`src/rtl/fx_match_sched_pkg.sv`:
```
// Shared types and defaults for the FxMatch round-robin scheduler.
// No logic of its own: state encoding, tag record and parameter defaults.
package fx_sched_pkg;

    localparam int NREQ_D   = 4;
    localparam int LAT_D    = 3;
    localparam int NREQ_MAX = 8;

    typedef enum logic [1:0] {
        ST_IDLE  = 2'd0,
        ST_RUN   = 2'd1,
        ST_DRAIN = 2'd2
    } state_t;

    // One-hot owner is sized for the largest supported requester count.
    typedef struct packed {
        logic                vld;
        logic [NREQ_MAX-1:0] oh;
    } tag_t;

endpackage

```
`src/rtl/fx_match_sched_if.sv`:
```
// Requester, shared-unit and status signals of the scheduler, bundled.
// slave = scheduler side, master = requesters / shared unit / controller side.
interface fx_match_sched_if
    import fx_sched_pkg::*;
#(
    parameter int NREQ = NREQ_D,
    parameter int IW   = 13,
    parameter int OW   = 14
);
    logic                 i_enable;
    logic                 i_flush;
    logic [NREQ-1:0]      i_req_valid;
    logic [NREQ*IW-1:0]   i_req_data;
    logic [NREQ-1:0]      o_req_ready;
    logic [IW-1:0]        o_fx_data;
    logic [OW-1:0]        i_fx_data;
    logic [NREQ-1:0]      o_rsp_valid;
    logic [OW-1:0]        o_rsp_data;
    logic                 o_busy;
    logic [1:0]           o_state;

    modport slave (
        input  i_enable, i_flush, i_req_valid, i_req_data, i_fx_data,
        output o_req_ready, o_fx_data, o_rsp_valid, o_rsp_data, o_busy, o_state
    );

    modport master (
        output i_enable, i_flush, i_req_valid, i_req_data, i_fx_data,
        input  o_req_ready, o_fx_data, o_rsp_valid, o_rsp_data, o_busy, o_state
    );
endinterface

```
`src/rtl/fx_match_sched_rr_arbiter.sv`:
```
// Round-robin pick: first request at or after ptr_i, wrapping; returns next pointer.
// Purely combinational; en_i low forces an empty grant and a held pointer.
module rr_arbiter
    import fx_sched_pkg::*;
#(
    parameter int NREQ  = NREQ_D,
    parameter int PTR_W = (NREQ > 1) ? $clog2(NREQ) : 1
) (
    input  logic [NREQ-1:0]  req_i,
    input  logic             en_i,
    input  logic [PTR_W-1:0] ptr_i,
    output logic [NREQ-1:0]  gnt_o,
    output logic [PTR_W-1:0] ptr_o
);

    localparam logic [PTR_W:0] N = (PTR_W+1)'(NREQ);

    logic             hit;
    logic [PTR_W:0]   sum;
    logic [PTR_W:0]   nxt;

    always_comb begin
        gnt_o = '0;
        ptr_o = ptr_i;
        hit   = 1'b0;
        sum   = '0;
        nxt   = '0;
        for (int i = 0; i < NREQ; i++) begin
            // ptr_i < NREQ and i < NREQ, so one conditional subtract is a full modulo.
            sum = {1'b0, ptr_i} + (PTR_W+1)'(i);
            if (sum >= N) sum = sum - N;
            if (!hit && en_i && req_i[sum[PTR_W-1:0]]) begin
                hit                   = 1'b1;
                gnt_o[sum[PTR_W-1:0]] = 1'b1;
                nxt                   = sum + (PTR_W+1)'(1);
                ptr_o                 = (nxt == N) ? '0 : nxt[PTR_W-1:0];
            end
        end
    end

endmodule

```
`src/rtl/fx_match_sched.sv`:
```
// Time-shares one FxMatch unit among NREQ requesters; tags route results home.
// Latency: grant to o_rsp_valid is LAT cycles; requests backpressured by one-hot ready, results have none.
module fx_match_sched
    import fx_sched_pkg::*;
#(
    parameter int NREQ = NREQ_D,
    parameter int IW   = 13,
    parameter int OW   = 14,
    parameter int LAT  = LAT_D
) (
    input  logic              clk,
    input  logic              rst_n,
    fx_match_sched_if.slave   bus
);

    localparam int PTR_W = (NREQ > 1) ? $clog2(NREQ) : 1;

    state_t            state_q;
    logic [PTR_W-1:0]  ptr_q;
    logic [PTR_W-1:0]  ptr_d;
    logic [IW-1:0]     fx_q;
    logic [IW-1:0]     fx_d;
    logic [NREQ-1:0]   gnt;
    logic              gnt_en;
    logic              busy;
    logic              busy_eff;
    tag_t              tag_d;
    // Stage 0 travels alongside fx_q; stage LAT lines up with the unit's output.
    tag_t              tag_q [0:LAT];

    assign gnt_en = (state_q == ST_RUN) && !bus.i_flush;

    rr_arbiter #(
        .NREQ  (NREQ),
        .PTR_W (PTR_W)
    ) u_arb (
        .req_i (bus.i_req_valid),
        .en_i  (gnt_en),
        .ptr_i (ptr_q),
        .gnt_o (gnt),
        .ptr_o (ptr_d)
    );

    always_comb begin
        fx_d = fx_q;
        for (int k = 0; k < NREQ; k++) begin
            if (gnt[k]) fx_d = bus.i_req_data[k*IW +: IW];
        end
        tag_d.vld = |gnt;
        tag_d.oh  = NREQ_MAX'(gnt);
    end

    always_comb begin
        busy = 1'b0;
        for (int i = 0; i <= LAT; i++) begin
            busy = busy | tag_q[i].vld;
        end
    end

    // A flush empties the pipe at this edge, so the FSM treats busy as already gone.
    assign busy_eff = busy && !bus.i_flush;

    always_ff @(posedge clk or negedge rst_n) begin
        if (!rst_n) begin
            ptr_q <= '0;
            fx_q  <= '0;
            for (int i = 0; i <= LAT; i++) begin
                tag_q[i] <= '0;
            end
        end else begin
            ptr_q    <= ptr_d;
            fx_q     <= fx_d;
            tag_q[0] <= tag_d;
            for (int i = 1; i <= LAT; i++) begin
                tag_q[i].vld <= tag_q[i-1].vld && !bus.i_flush;
                tag_q[i].oh  <= tag_q[i-1].oh;
            end
        end
    end

    always_ff @(posedge clk or negedge rst_n) begin
        if (!rst_n) begin
            state_q <= ST_IDLE;
        end else begin
            case (state_q)
                ST_IDLE:  if (bus.i_enable) state_q <= ST_RUN;
                ST_RUN:   if (!bus.i_enable) state_q <= busy_eff ? ST_DRAIN : ST_IDLE;
                ST_DRAIN: begin
                    if (bus.i_enable)   state_q <= ST_RUN;
                    else if (!busy_eff) state_q <= ST_IDLE;
                end
                default:  state_q <= ST_IDLE;
            endcase
        end
    end

    assign bus.o_req_ready = gnt;
    assign bus.o_fx_data   = fx_q;
    assign bus.o_rsp_valid = tag_q[LAT].vld ? tag_q[LAT].oh[NREQ-1:0] : '0;
    assign bus.o_rsp_data  = bus.i_fx_data;
    assign bus.o_busy      = busy;
    assign bus.o_state     = state_q;

endmodule

```
`src/flat_wrapper.sv`:
```
// flat-port wrapper written by rule: the top's interface ports become plain ports
module fx_match_sched_flat import fx_sched_pkg::*;
#(
    parameter int NREQ = NREQ_D,
    parameter int IW   = 13,
    parameter int OW   = 14,
    parameter int LAT  = LAT_D
)
  (clk, rst_n, bus_i_enable, bus_i_flush, bus_i_req_valid, bus_i_req_data, bus_i_fx_data, bus_o_req_ready, bus_o_fx_data, bus_o_rsp_valid, bus_o_rsp_data, bus_o_busy, bus_o_state);
  fx_match_sched_if #(.NREQ(NREQ), .IW(IW), .OW(OW)) bus_i ();
  input  logic clk;
  input  logic rst_n;
  input wire logic [$bits(bus_i.i_enable)-1:0] bus_i_enable;
  input wire logic [$bits(bus_i.i_flush)-1:0] bus_i_flush;
  input wire logic [$bits(bus_i.i_req_valid)-1:0] bus_i_req_valid;
  input wire logic [$bits(bus_i.i_req_data)-1:0] bus_i_req_data;
  input wire logic [$bits(bus_i.i_fx_data)-1:0] bus_i_fx_data;
  output wire logic [$bits(bus_i.o_req_ready)-1:0] bus_o_req_ready;
  output wire logic [$bits(bus_i.o_fx_data)-1:0] bus_o_fx_data;
  output wire logic [$bits(bus_i.o_rsp_valid)-1:0] bus_o_rsp_valid;
  output wire logic [$bits(bus_i.o_rsp_data)-1:0] bus_o_rsp_data;
  output wire logic [$bits(bus_i.o_busy)-1:0] bus_o_busy;
  output wire logic [$bits(bus_i.o_state)-1:0] bus_o_state;
  assign bus_i.i_enable = bus_i_enable;
  assign bus_i.i_flush = bus_i_flush;
  assign bus_i.i_req_valid = bus_i_req_valid;
  assign bus_i.i_req_data = bus_i_req_data;
  assign bus_i.i_fx_data = bus_i_fx_data;
  assign bus_o_req_ready = bus_i.o_req_ready;
  assign bus_o_fx_data = bus_i.o_fx_data;
  assign bus_o_rsp_valid = bus_i.o_rsp_valid;
  assign bus_o_rsp_data = bus_i.o_rsp_data;
  assign bus_o_busy = bus_i.o_busy;
  assign bus_o_state = bus_i.o_state;
  fx_match_sched #(.NREQ(NREQ), .IW(IW), .OW(OW), .LAT(LAT)) u_core (.clk(clk), .rst_n(rst_n), .bus(bus_i));
endmodule
```
`config.mk`:
```
export PLATFORM = asap7
export DESIGN_NAME = fx_match_sched_flat
export DESIGN_NICKNAME = d
export VERILOG_FILES = /design/src/rtl/fx_match_sched_pkg.sv /design/src/rtl/fx_match_sched_if.sv /design/src/rtl/fx_match_sched_rr_arbiter.sv /design/src/rtl/fx_match_sched.sv /design/src/flat_wrapper.sv
export SDC_FILE = /design/constraint.sdc
export NUM_CORES = 1
export LEC_CHECK = 0
export ABC_AREA = 1
export BUFFER_PORTS_ARGS = -buffer_cell BUFx3_ASAP7_75t_R
export CORE_UTILIZATION = 35
export CORNER = BC
export DETAILED_ROUTE_END_ITERATION = 7
export MAX_ROUTING_LAYER = M5
export PLACE_DENSITY = 0.68
export SKIP_LAST_GASP = 1
export SLEW_MARGIN = 20
export SYNTH_ARGS = -nofsm -noshare
export SYNTH_HDL_FRONTEND = slang
export SYNTH_HIERARCHICAL = 1
export SYNTH_MINIMUM_KEEP_SIZE = 0
export SYNTH_SLANG_ARGS = --single-unit
```
`constraint.sdc`:
```
# times in ps, capacitances in fF
create_clock -name clk -period 260 [get_ports clk]
set_clock_uncertainty 5 [all_clocks]
set_input_delay 26 -clock clk [delete_from_list [all_inputs] [get_ports clk]]
set_output_delay 26 -clock clk [all_outputs]
set_load 1 [all_outputs]
```
==> summary.txt, run 1 <==
status: finished, violations left
failing checks: negative setup slack
Final Routed Wirelength: 896 um
Area growth, synth to finish: 38.3%
launch point of the worst path: u_core/ptr_q[0]
Max stage delay cell, worst path: DFFASRHQNx1
I/O Buffers: 83
TritonCTS clock tree: built
Leak: 34.6 nW
Period minus WS final: 291 ps
Critical Path End Type: output pin
Mapped Avg Cell Area: 0.130 um^2
# IOs: 112
Critical Path AT: 260 ps
clk slew on worst S/H paths: 19 ps
Post-route DRC: 0
slowest stage delay, CP: 44 ps
pwr dens: 33600 mW/mm^2
most common cell after layout, fill and taps aside: BUFx3
Synth cell types: 28
GRT Residual Overflow: 0
HP Class: in -> reg
WL M4: 71 um
WP buf/inv: 6
Max Fclk: 3.44 GHz
most frequent cells in the layout: 122 x BUFx3, 60 x NAND2x1, 43 x INVx1
worst hold start: bus_i_req_data[40]
M3 routed WL: 433 um
via count of the first global-routing pass: 3210
Crit path max-delay family: buffers and inverters
final core utilization: 49.7%
post-route clock period utilization: 112%
CTS Buffer Depth: 2
sequential fraction of the synthesis area: 32.8%
nets: 566
Placed Cells: 546
RSZ-0062 raised after global routing: yes
worst-skew pair later-pin latency: 42 ps
Max-cap violations: 0
H-Tree Depth: 2
M2 wire length: 325 um
starting DRC count in detailed routing: 54
dpl hpwl: 728 um
final instance area: 59.1 um^2
die area: 170 um^2
Finished Layout Cells: 573
final hold vios: 0
post-route ant nets: 0
final setup vio count: 18
clk root buf: BUFx4
Die Y-Extent: 13.1 um
Synth Cell Area: 42.7 um^2
cts bufs inserted: 5
Ys Warns: 34
Worst EP required: 229 ps
Least-Margin Pin Slew: 98.4 ps
Routed wire per std cell: 1.56 um
share of cells above drive strength 1: 44.0%
Vias: 3182
max-slew violations: 0
Mapped Cells: 328
Die W: 13.1 um
startpoint type of the worst setup path: register
post-route setup slack: -30.7 ps
first-pass GRT wire length: 1.48 mm
routed vias/inst: 5.55
CP Cell Sequence: INVx2, BUFx6f, INVx8, NOR2x2, NOR2x2, NAND2x2, NAND2x2, NOR2x2, BUFx6f, NAND3x2, NAND3x1, BUFx3, BUFx3
register bit total from synthesis: 37
pin count of the biggest net entering global routing: 36
Pre-Repair DR Iteration Count: 3
row cnt: 40
number of diodes: 0
DP Area: 55.7 um^2
Core Area: 119 um^2
Rel. slew slack: 69.3%
worst-path fanout max: 8
worst reg2reg path startpoint: u_core/ptr_q[0]
CP most frequent cell: NOR2x2
gp weighted congestion: 0.544
clk sinks: 37
critical path type: reg -> out
Tot GR Track Use: 8.81%
Initial Util: 35.9%
Peak VDD IR: 16.6 mV
==> what timing repair did <==
item                                   CTS  global route
hold buffers                             5             0
pin swaps                               19            10
cloned                                   4             0
setup endpoints to repair               18            18
gates resized for setup                 23             2
setup buffers                            8             2
endpoints found under the hold margin   41             0
==> worst min-delay path: stages <==
cell     delay, ps
BUFx3           10
NAND2x1          7
OAI21x1          6
OAI21x1          8
NAND2x1          5
==> cell type report <==
class                           count  area, um^2
Sequential cell                    37        14.0
Tie cell                           37        1.62
Fill cell                         632        59.9
Clock buffer                        5       0.510
Inverter                           60        3.15
Multi-Input combinational cell    206        23.5
Tap cell                           80        2.33
Timing Repair Buffer              144        13.6
Clock inverter                      3       0.262
Timing Repair inverter              1       0.146
==> synth_stat cells <==
library cell	count	area (um^2)
NAND3x1	13	2.08
AO21x1	3	0.262
OA21x2	3	0.306
AND2x2	4	0.350
OAI21x1	35	4.08
BUFx2	17	1.24
BUFx12f	4	1.05
BUFx3	3	0.262
XNOR2x2	1	0.160
NAND3x2	1	0.292
INVx3	1	0.0729
TIEHIx1	1	0.0437
BUFx6f	1	0.146
INVx2	11	0.642
INVx8	1	0.146
DFFASRHQNx1	37	14.0
XOR2x1	2	0.350
NOR2x1	25	2.19
NOR2x2	4	0.583
NAND2x2	27	3.94
INVx6	1	0.117
AOI22x1	2	0.292
AOI21x1	20	2.33
INVx1	45	1.97
NAND2x1	62	5.42
BUFx4f	1	0.117
INVx5	1	0.102
AND3x1	2	0.175
==> through the flow <==
| stage | hold slack, ps | power (mW) | setup WS, ps | TNS [ps] |
|---|---|---|---|---|
| floorplan | 4.10 | 1.45 | -34.1 | -400 |
| global placement | 26.0 | 1.69 | -29.8 | -402 |
| detailed placement | 26.3 | 1.71 | -35.2 | -476 |
| CTS | 0.509 | 1.98 | -32.4 | -524 |
| global route | 0.0267 | 2.06 | -42.2 | -707 |
| finish | 0.761 | 1.98 | -30.7 | -492 |
==> state kept, by name, summed over array words and instances (netlist names) <==
| name | count |
|---|---|
| u_core/bus.o_state | 2 |
| u_core/bus.o_fx_data | 13 |
| u_core/ptr_q | 2 |
| u_core/tag_q | 20 |
==> worst paths after layout <==
check | to | slack, ps | depth (start not counted)
max | bus_o_req_ready[0] | -31 | 13
min | u_core/bus.o_fx_data[1] | 0.8 | 5
max reg2reg | u_core/bus.o_fx_data[1] | -30 | 16
min reg2reg | u_core/tag_q[19] | 25 | 1
max in group asynchronous | u_core/ptr_q[0] | 199 | 4
min in group asynchronous | u_core/bus.o_fx_data[2] | 4 | 3
==> report_power, final <==
group          leakage, nW  switching [mW]  internal, mW
clock network        0.576          0.0815        0.0538
logic                 30.0           0.867         0.647
registers             4.02          0.0326         0.302
total                 34.6           0.981          1.00
==> layer usage <==
layer  global-route usage, %  share of wire (%)
M2                      14.3                 36
M4                      2.14                7.9
M5                      3.15                7.3
M7                         -                  0
M3                      13.5                 48
M6                         -                  0
==> logic make-up after synthesis <==
group | after synthesis | share of synthesized area, %
simple gates | 138 | 35.2
buf+inv | 86 | 13.7
compound gates | 63 | 17.0
flops | 37 | 32.8
xor+xnor | 3 | 1.19
other cells | 1 | 0.102
No activity file was read; power rests on OpenSTA's default activity.
==> run 2, diff against run 1 <==
- CORE_MARGIN: default -> 0.75
==> run 2 against run 1 <==
- the flow still finishes with violations (negative setup slack)
- final area down 0.20%
- flip-flop and latch count unchanged
- combinational power about the same
- sequential power is essentially flat
- sequential share of layout area about the same
- utilization is 0.098 points lower
- clock power is essentially flat
- register-to-register slack worse by 5 ps
- final cell count down 0.17%
- first-iteration DRC count fell by 17%
- die area is 7.5% lower
- critical endpoint is now u_core/bus.o_fx_data[4]
- largest cell class unchanged
==> summary.txt, run 2 (synthesis gave the netlist of run 1 again) <==
share of cells above drive strength 1: 43.9%
clk sinks: 37
Leak: 34.8 nW
max-slew violations: 0
gp weighted congestion: 0.629
clk slew on worst S/H paths: 19 ps
Largest register FFs: 20
slowest stage delay, CP: 44 ps
CP Cell Sequence: INVx2, BUFx6f, INVx8, NOR2x2, NOR2x2, NAND2x2, NAND2x2, NOR2x2, NAND3x1, NAND3x2, BUFx6f, NOR2x2, NAND3x2, BUFx6f, OAI21x1, NAND2x2
post-route ant nets: 0
die area: 158 um^2
GRT Residual Overflow: 0
Rel. slew slack: 68.0%
I/O Buffers: 83
Reg with most FFs: u_core/tag_q
most common cell after layout, fill and taps aside: BUFx3
Post-route DRC: 0
nets: 565
most frequent cells in the layout: 121 x BUFx3, 60 x NAND2x1, 43 x INVx1
CTS Buffer Depth: 2
Critical Path End Type: register
startpoint type of the worst setup path: register
row cnt: 40
Worst EP required: 284 ps
final core utilization: 49.6%
Die Y-Extent: 12.6 um
final setup vio count: 18
Die W: 12.6 um
Peak VDD IR: 13.2 mV
Max stage delay cell, worst path: DFFASRHQNx1
via count of the first global-routing pass: 3199
dpl hpwl: 702 um
final instance area: 59.0 um^2
# IOs: 112
clk root buf: BUFx4
Period minus WS final: 295 ps
routed vias/inst: 5.46
DP Area: 56.1 um^2
Pre-Repair DR Iteration Count: 2
status: finished, violations left
post-route clock period utilization: 113%
failing checks: negative setup slack
Routed wire per std cell: 1.51 um
Core Area: 119 um^2
Critical Path AT: 318 ps
worst-path fanout max: 8
pin count of the biggest net entering global routing: 38
worst hold slack: 0.751 ps
CP most frequent cell: NOR2x2
final hold vios: 0
number of diodes: 0
Initial Util: 35.9%
Tot GR Track Use: 8.81%
Vias: 3124
post-route setup slack: -34.8 ps
H-Tree Depth: 2
first-pass GRT wire length: 1.42 mm
critical path type: reg -> reg
starting DRC count in detailed routing: 45
Max Fclk: 3.39 GHz
RSZ-0062 raised after global routing: yes
Area growth, synth to finish: 38.0%
Least-Margin Pin Slew: 102 ps
cts bufs inserted: 5
worst-skew pair later-pin latency: 42 ps
HP Class: in -> reg
TritonCTS clock tree: built
Max-cap violations: 0
Final Routed Wirelength: 863 um
pwr dens: 33300 mW/mm^2
==> run 2: cell types whose count changed in the layout (fill, tap and decap cells not counted) <==
| cell | delta |
|---|---|
| BUFx12f | -1 |
| BUFx3 | -1 |
| BUFx4f | -1 |
| BUFx6f | +3 |
| INVx3 | +1 |
| INVx4 | -1 |
| NAND2x2 | -1 |
| NAND3x1 | -1 |
| NAND3x2 | +1 |
| NOR2x1 | +1 |
| NOR2x2 | -1 |
==> run 2: worst max-delay path: cells and delay by family, from the launching register on <==
kind	cells	cell delay [ps]
buffers and inverters	5	71
and+or+nand+nor	10	137
DFF	1	44
AOI/OAI and AO/OA	1	14
==> run 2: worst paths after layout <==
path                                   from                       to  slack, ps  depth (start not counted)
max in group asynchronous             rst_n  u_core/bus.o_fx_data[3]        197                          4
min                            bus_i_enable    u_core/bus.o_state[0]        0.8                          3
max reg2reg                 u_core/ptr_q[0]  u_core/bus.o_fx_data[4]        -35                         16
min reg2reg                u_core/tag_q[29]         u_core/tag_q[20]         24                          1
min in group asynchronous             rst_n  u_core/bus.o_fx_data[1]          8                          3
max                         u_core/ptr_q[0]  u_core/bus.o_fx_data[4]        -35                         16
==> run 2: per-stage QoR <==
| step | power [mW] | setup slack (ps) | TNS, ps | cells |
|---|---|---|---|---|
| floorplan | 1.45 | -34.1 | -400 | 364 |
| global route | 2.04 | -43.3 | -713 | 572 |
| detailed placement | 1.74 | -26.1 | -332 | 550 |
| finish | 1.96 | -34.8 | -551 | 572 |
| CTS | 1.93 | -34.1 | -523 | 568 |
| global placement | 1.72 | -21.9 | -271 | 550 |
==> run 2: power breakdown <==
group | leakage (nW) | internal, mW | total, mW | switching (mW)
sequential | 4.02 | 0.302 | 0.335 | 0.0334
clock | 0.560 | 0.0534 | 0.134 | 0.0803
combinational | 30.2 | 0.632 | 1.49 | 0.861
total | 34.8 | 0.987 | 1.96 | 0.975
==> run 2: timing repair <==
action / CTS / global route
setup endpoints to repair: 18 / 18
resized for setup: 8 / 8
gates cloned: 2 / 1
hold buffers: 5 / 0
pin swaps: 11 / 7
setup buffers: 3 / 3
hold endpoints to repair: 41 / 0
==> run 2: cell type report <==
| cell class | instances | area, um^2 |
|---|---|---|
| repair buffers | 144 | 13.6 |
| clock buffers | 5 | 0.510 |
| tie cells | 37 | 1.62 |
| flip-flops and latches | 37 | 14.0 |
| repair inverters | 1 | 0.146 |
| well taps | 80 | 2.33 |
| inverters | 60 | 3.15 |
| fillers | 648 | 60.0 |
| multi-input cells | 205 | 23.4 |
| clock inverters | 3 | 0.248 |
==> run 2: routing by layer <==
metal  vias to the layer above  GRT usage [%]  wire (um)
M1                        1261              -          -
M7                           -              -          0
M3                         148           13.4        409
M5                           0           2.87         48
M2                        1637           15.1        346
M6                           0              -          0
M4                          78           1.76         58
==> run 3, diff against run 2 <==
- SYNTH_HIERARCHICAL: 1 -> default
- SYNTH_MINIMUM_KEEP_SIZE: 0 -> default
==> run 3 against run 2 <==
- the flow finishes with violations (negative hold slack, negative setup slack)
- synthesized cell count increased by 7.0%
- via count increased by 17%
- non-clock buffer count increased by 40
- final cell count increased by 9.4%
- flip-flop and latch count unchanged
- sequential share of layout area decreased by 1.5 points
==> summary.txt, run 3 <==
status: finished, violations left
failing checks: negative hold slack, negative setup slack
Pre-Repair DR Iteration Count: 4
top-count cell post-synth: NAND2x1
Ys Warns: 1
Rel. slew slack: 69.6%
Least-Margin Pin Slew: 97.1 ps
Mapped Avg Cell Area: 0.122 um^2
worst hold slack: -0.218 ps
cts bufs inserted: 5
first-pass GRT wire length: 1.62 mm
Initial Util: 35.9%
Peak VDD IR: 8.97 mV
Worst EP required: 229 ps
clk root buf: BUFx4
routed vias/inst: 5.83
Leak: 38.0 nW
gp weighted congestion: 0.664
share of cells above drive strength 1: 43.8%
final setup vio count: 17
worst-path fanout max: 6
HP Class: in -> reg
Max-cap violations: 0
post-route ant nets: 0
Synth cell types: 27
post-route clock period utilization: 116%
Reg with most FFs: u_core.tag_q
dpl hpwl: 779 um
starting DRC count in detailed routing: 36
Post-route DRC: 0
critical path type: reg -> out
final core utilization: 53.0%
CTS Buffer Depth: 2
leading register cell type out of synthesis: DFFASRHQNx1
GRT Residual Overflow: 0
number of diodes: 0
Max Fclk: 3.30 GHz
area leader, netlist: DFFASRHQNx1
Routed wire per std cell: 1.66 um
Core Area: 119 um^2
post-synth top area share: 32.9%
Mapped Cells: 351
clk slew on worst S/H paths: 21 ps
register bit total from synthesis: 37
Placed Cells: 555
die area: 157 um^2
Placement Setup Slack: -13.3 ps
RSZ-0062 raised after global routing: yes
synth top area cells: DFFASRHQNx1 33%, OAI21x1 13%, NAND2x1 13%, AOI21x1 9.3%, NOR2x1 8.4%
startpoint type of the worst setup path: register
post-route setup slack: -42.8 ps
sequential fraction of the synthesis area: 32.9%
Finished Layout Cells: 626
I/O Buffers: 83
TritonCTS clock tree: built
max-slew violations: 0
Critical Path AT: 272 ps
synth cell count leaders: 64 x NAND2x1, 60 x INVx1, 49 x OAI21x1
Power Total: 1.97 mW
Die Y-Extent: 12.5 um
Period minus WS final: 303 ps
Final Routed Wirelength: 1.04 mm
# IOs: 112
Tot GR Track Use: 10.1%
Synth Cell Area: 42.7 um^2
Area growth, synth to finish: 47.7%
Sequential cell area: 14.0 um^2
Async S/R FF share, synth: 100%
most common cell after layout, fill and taps aside: BUFx3
Die W: 12.5 um
most frequent cells in the layout: 131 x BUFx3, 56 x INVx1, 52 x NAND2x1
Largest register FFs: 20
row cnt: 40
pin count of the biggest net entering global routing: 38
final hold vios: 1
nets: 619
H-Tree Depth: 2
Vias: 3652
Critical Path End Type: output pin
clk sinks: 37
via count of the first global-routing pass: 3502
fillers: 603
multi-input combinational cell area: 24.0 um^2
worst-skew pair later-pin latency: 43 ps
pwr dens: 31300 mW/mm^2
[run 3: what timing repair did]
item	4_1_cts	5_1_grt
gates cloned	1	2
endpoints found under the hold margin	54	9
hold buffers	29	3
setup buffers	20	12
resized for setup	12	38
pin swaps	14	14
endpoints found under the setup margin	17	18
[run 3: final timing paths]
kind                                     from                        to  slack [ps]  depth (start not counted)
setup / recovery              u_core.ptr_q[0]        bus_o_req_ready[2]         -43                         12
hold / removal             bus_i_req_data[40]   u_core.bus.o_fx_data[1]        -0.2                          4
setup reg to reg              u_core.ptr_q[0]   u_core.bus.o_fx_data[9]         -37                         16
hold reg to reg              u_core.tag_q[21]          u_core.tag_q[12]          24                          1
max in group asynchronous               rst_n  u_core.bus.o_fx_data[10]         197                          4
min in group asynchronous               rst_n  u_core.bus.o_fx_data[11]           7                          3
[run 3: kinds of logic after synthesis]
logic type / share of synthesized area [%]
xor+xnor: 0.751
simple gates: 26.2
flops: 32.9
other cells: 0.102
buf+inv: 14.0
compound gates: 26.1
[run 3: cell type report]
type | count | area share [%]
Clock buffer | 5 | 0.809
Clock inverter | 3 | 0.416
Inverter | 64 | 4.74
Multi-Input combinational cell | 216 | 38.0
Sequential cell | 37 | 22.2
Tap cell | 80 | 3.70
Tie cell | 37 | 2.57
Timing Repair Buffer | 184 | 27.5
[run 3: layer usage]
| layer | routed length (um) | vias up | global-route usage (%) | part of all wire [%] |
|---|---|---|---|---|
| M1 | - | 1415 | - | - |
| M4 | 77 | 90 | 1.86 | 7.4 |
| M6 | 0 | 0 | - | 0 |
| M5 | 60 | 0 | 2.98 | 5.8 |
| M3 | 528 | 218 | 16.2 | 51 |
| M2 | 374 | 1929 | 16.6 | 36 |
| M7 | 0 | - | - | 0 |
[run 3: critical path: stages, from the launching register on]
cell and delay, ps:
DFFASRHQNx1 55, BUFx3 22, INVx4 11, NAND2x1 9, NAND2x1 13, NAND2x1 9
NAND2x1 10, NOR3x1 14, NAND3x1 25, BUFx3 18, OAI21x1 11, BUFx6f 16
BUFx6f 11
[run 3: per-stage QoR]
stage / setup TNS (ps) / area, um^2 / hold WS [ps]
after floorplan: -44.2 / 44.5 / 4.10
after global placement: -122 / 54.8 / 25.9
after detailed placement: -176 / 54.8 / 26.2
after CTS: -426 / 60.1 / 0.00206
after global routing: -722 / 63.1 / -0.456
final: -559 / 63.1 / -0.218
[run 3: where the power goes]
group	leakage, nW	internal, mW	switching [mW]	total, mW
sequential	4.04	0.305	0.0333	0.339
combinational	33.3	0.700	0.797	1.50
clock	0.576	0.0539	0.0851	0.139
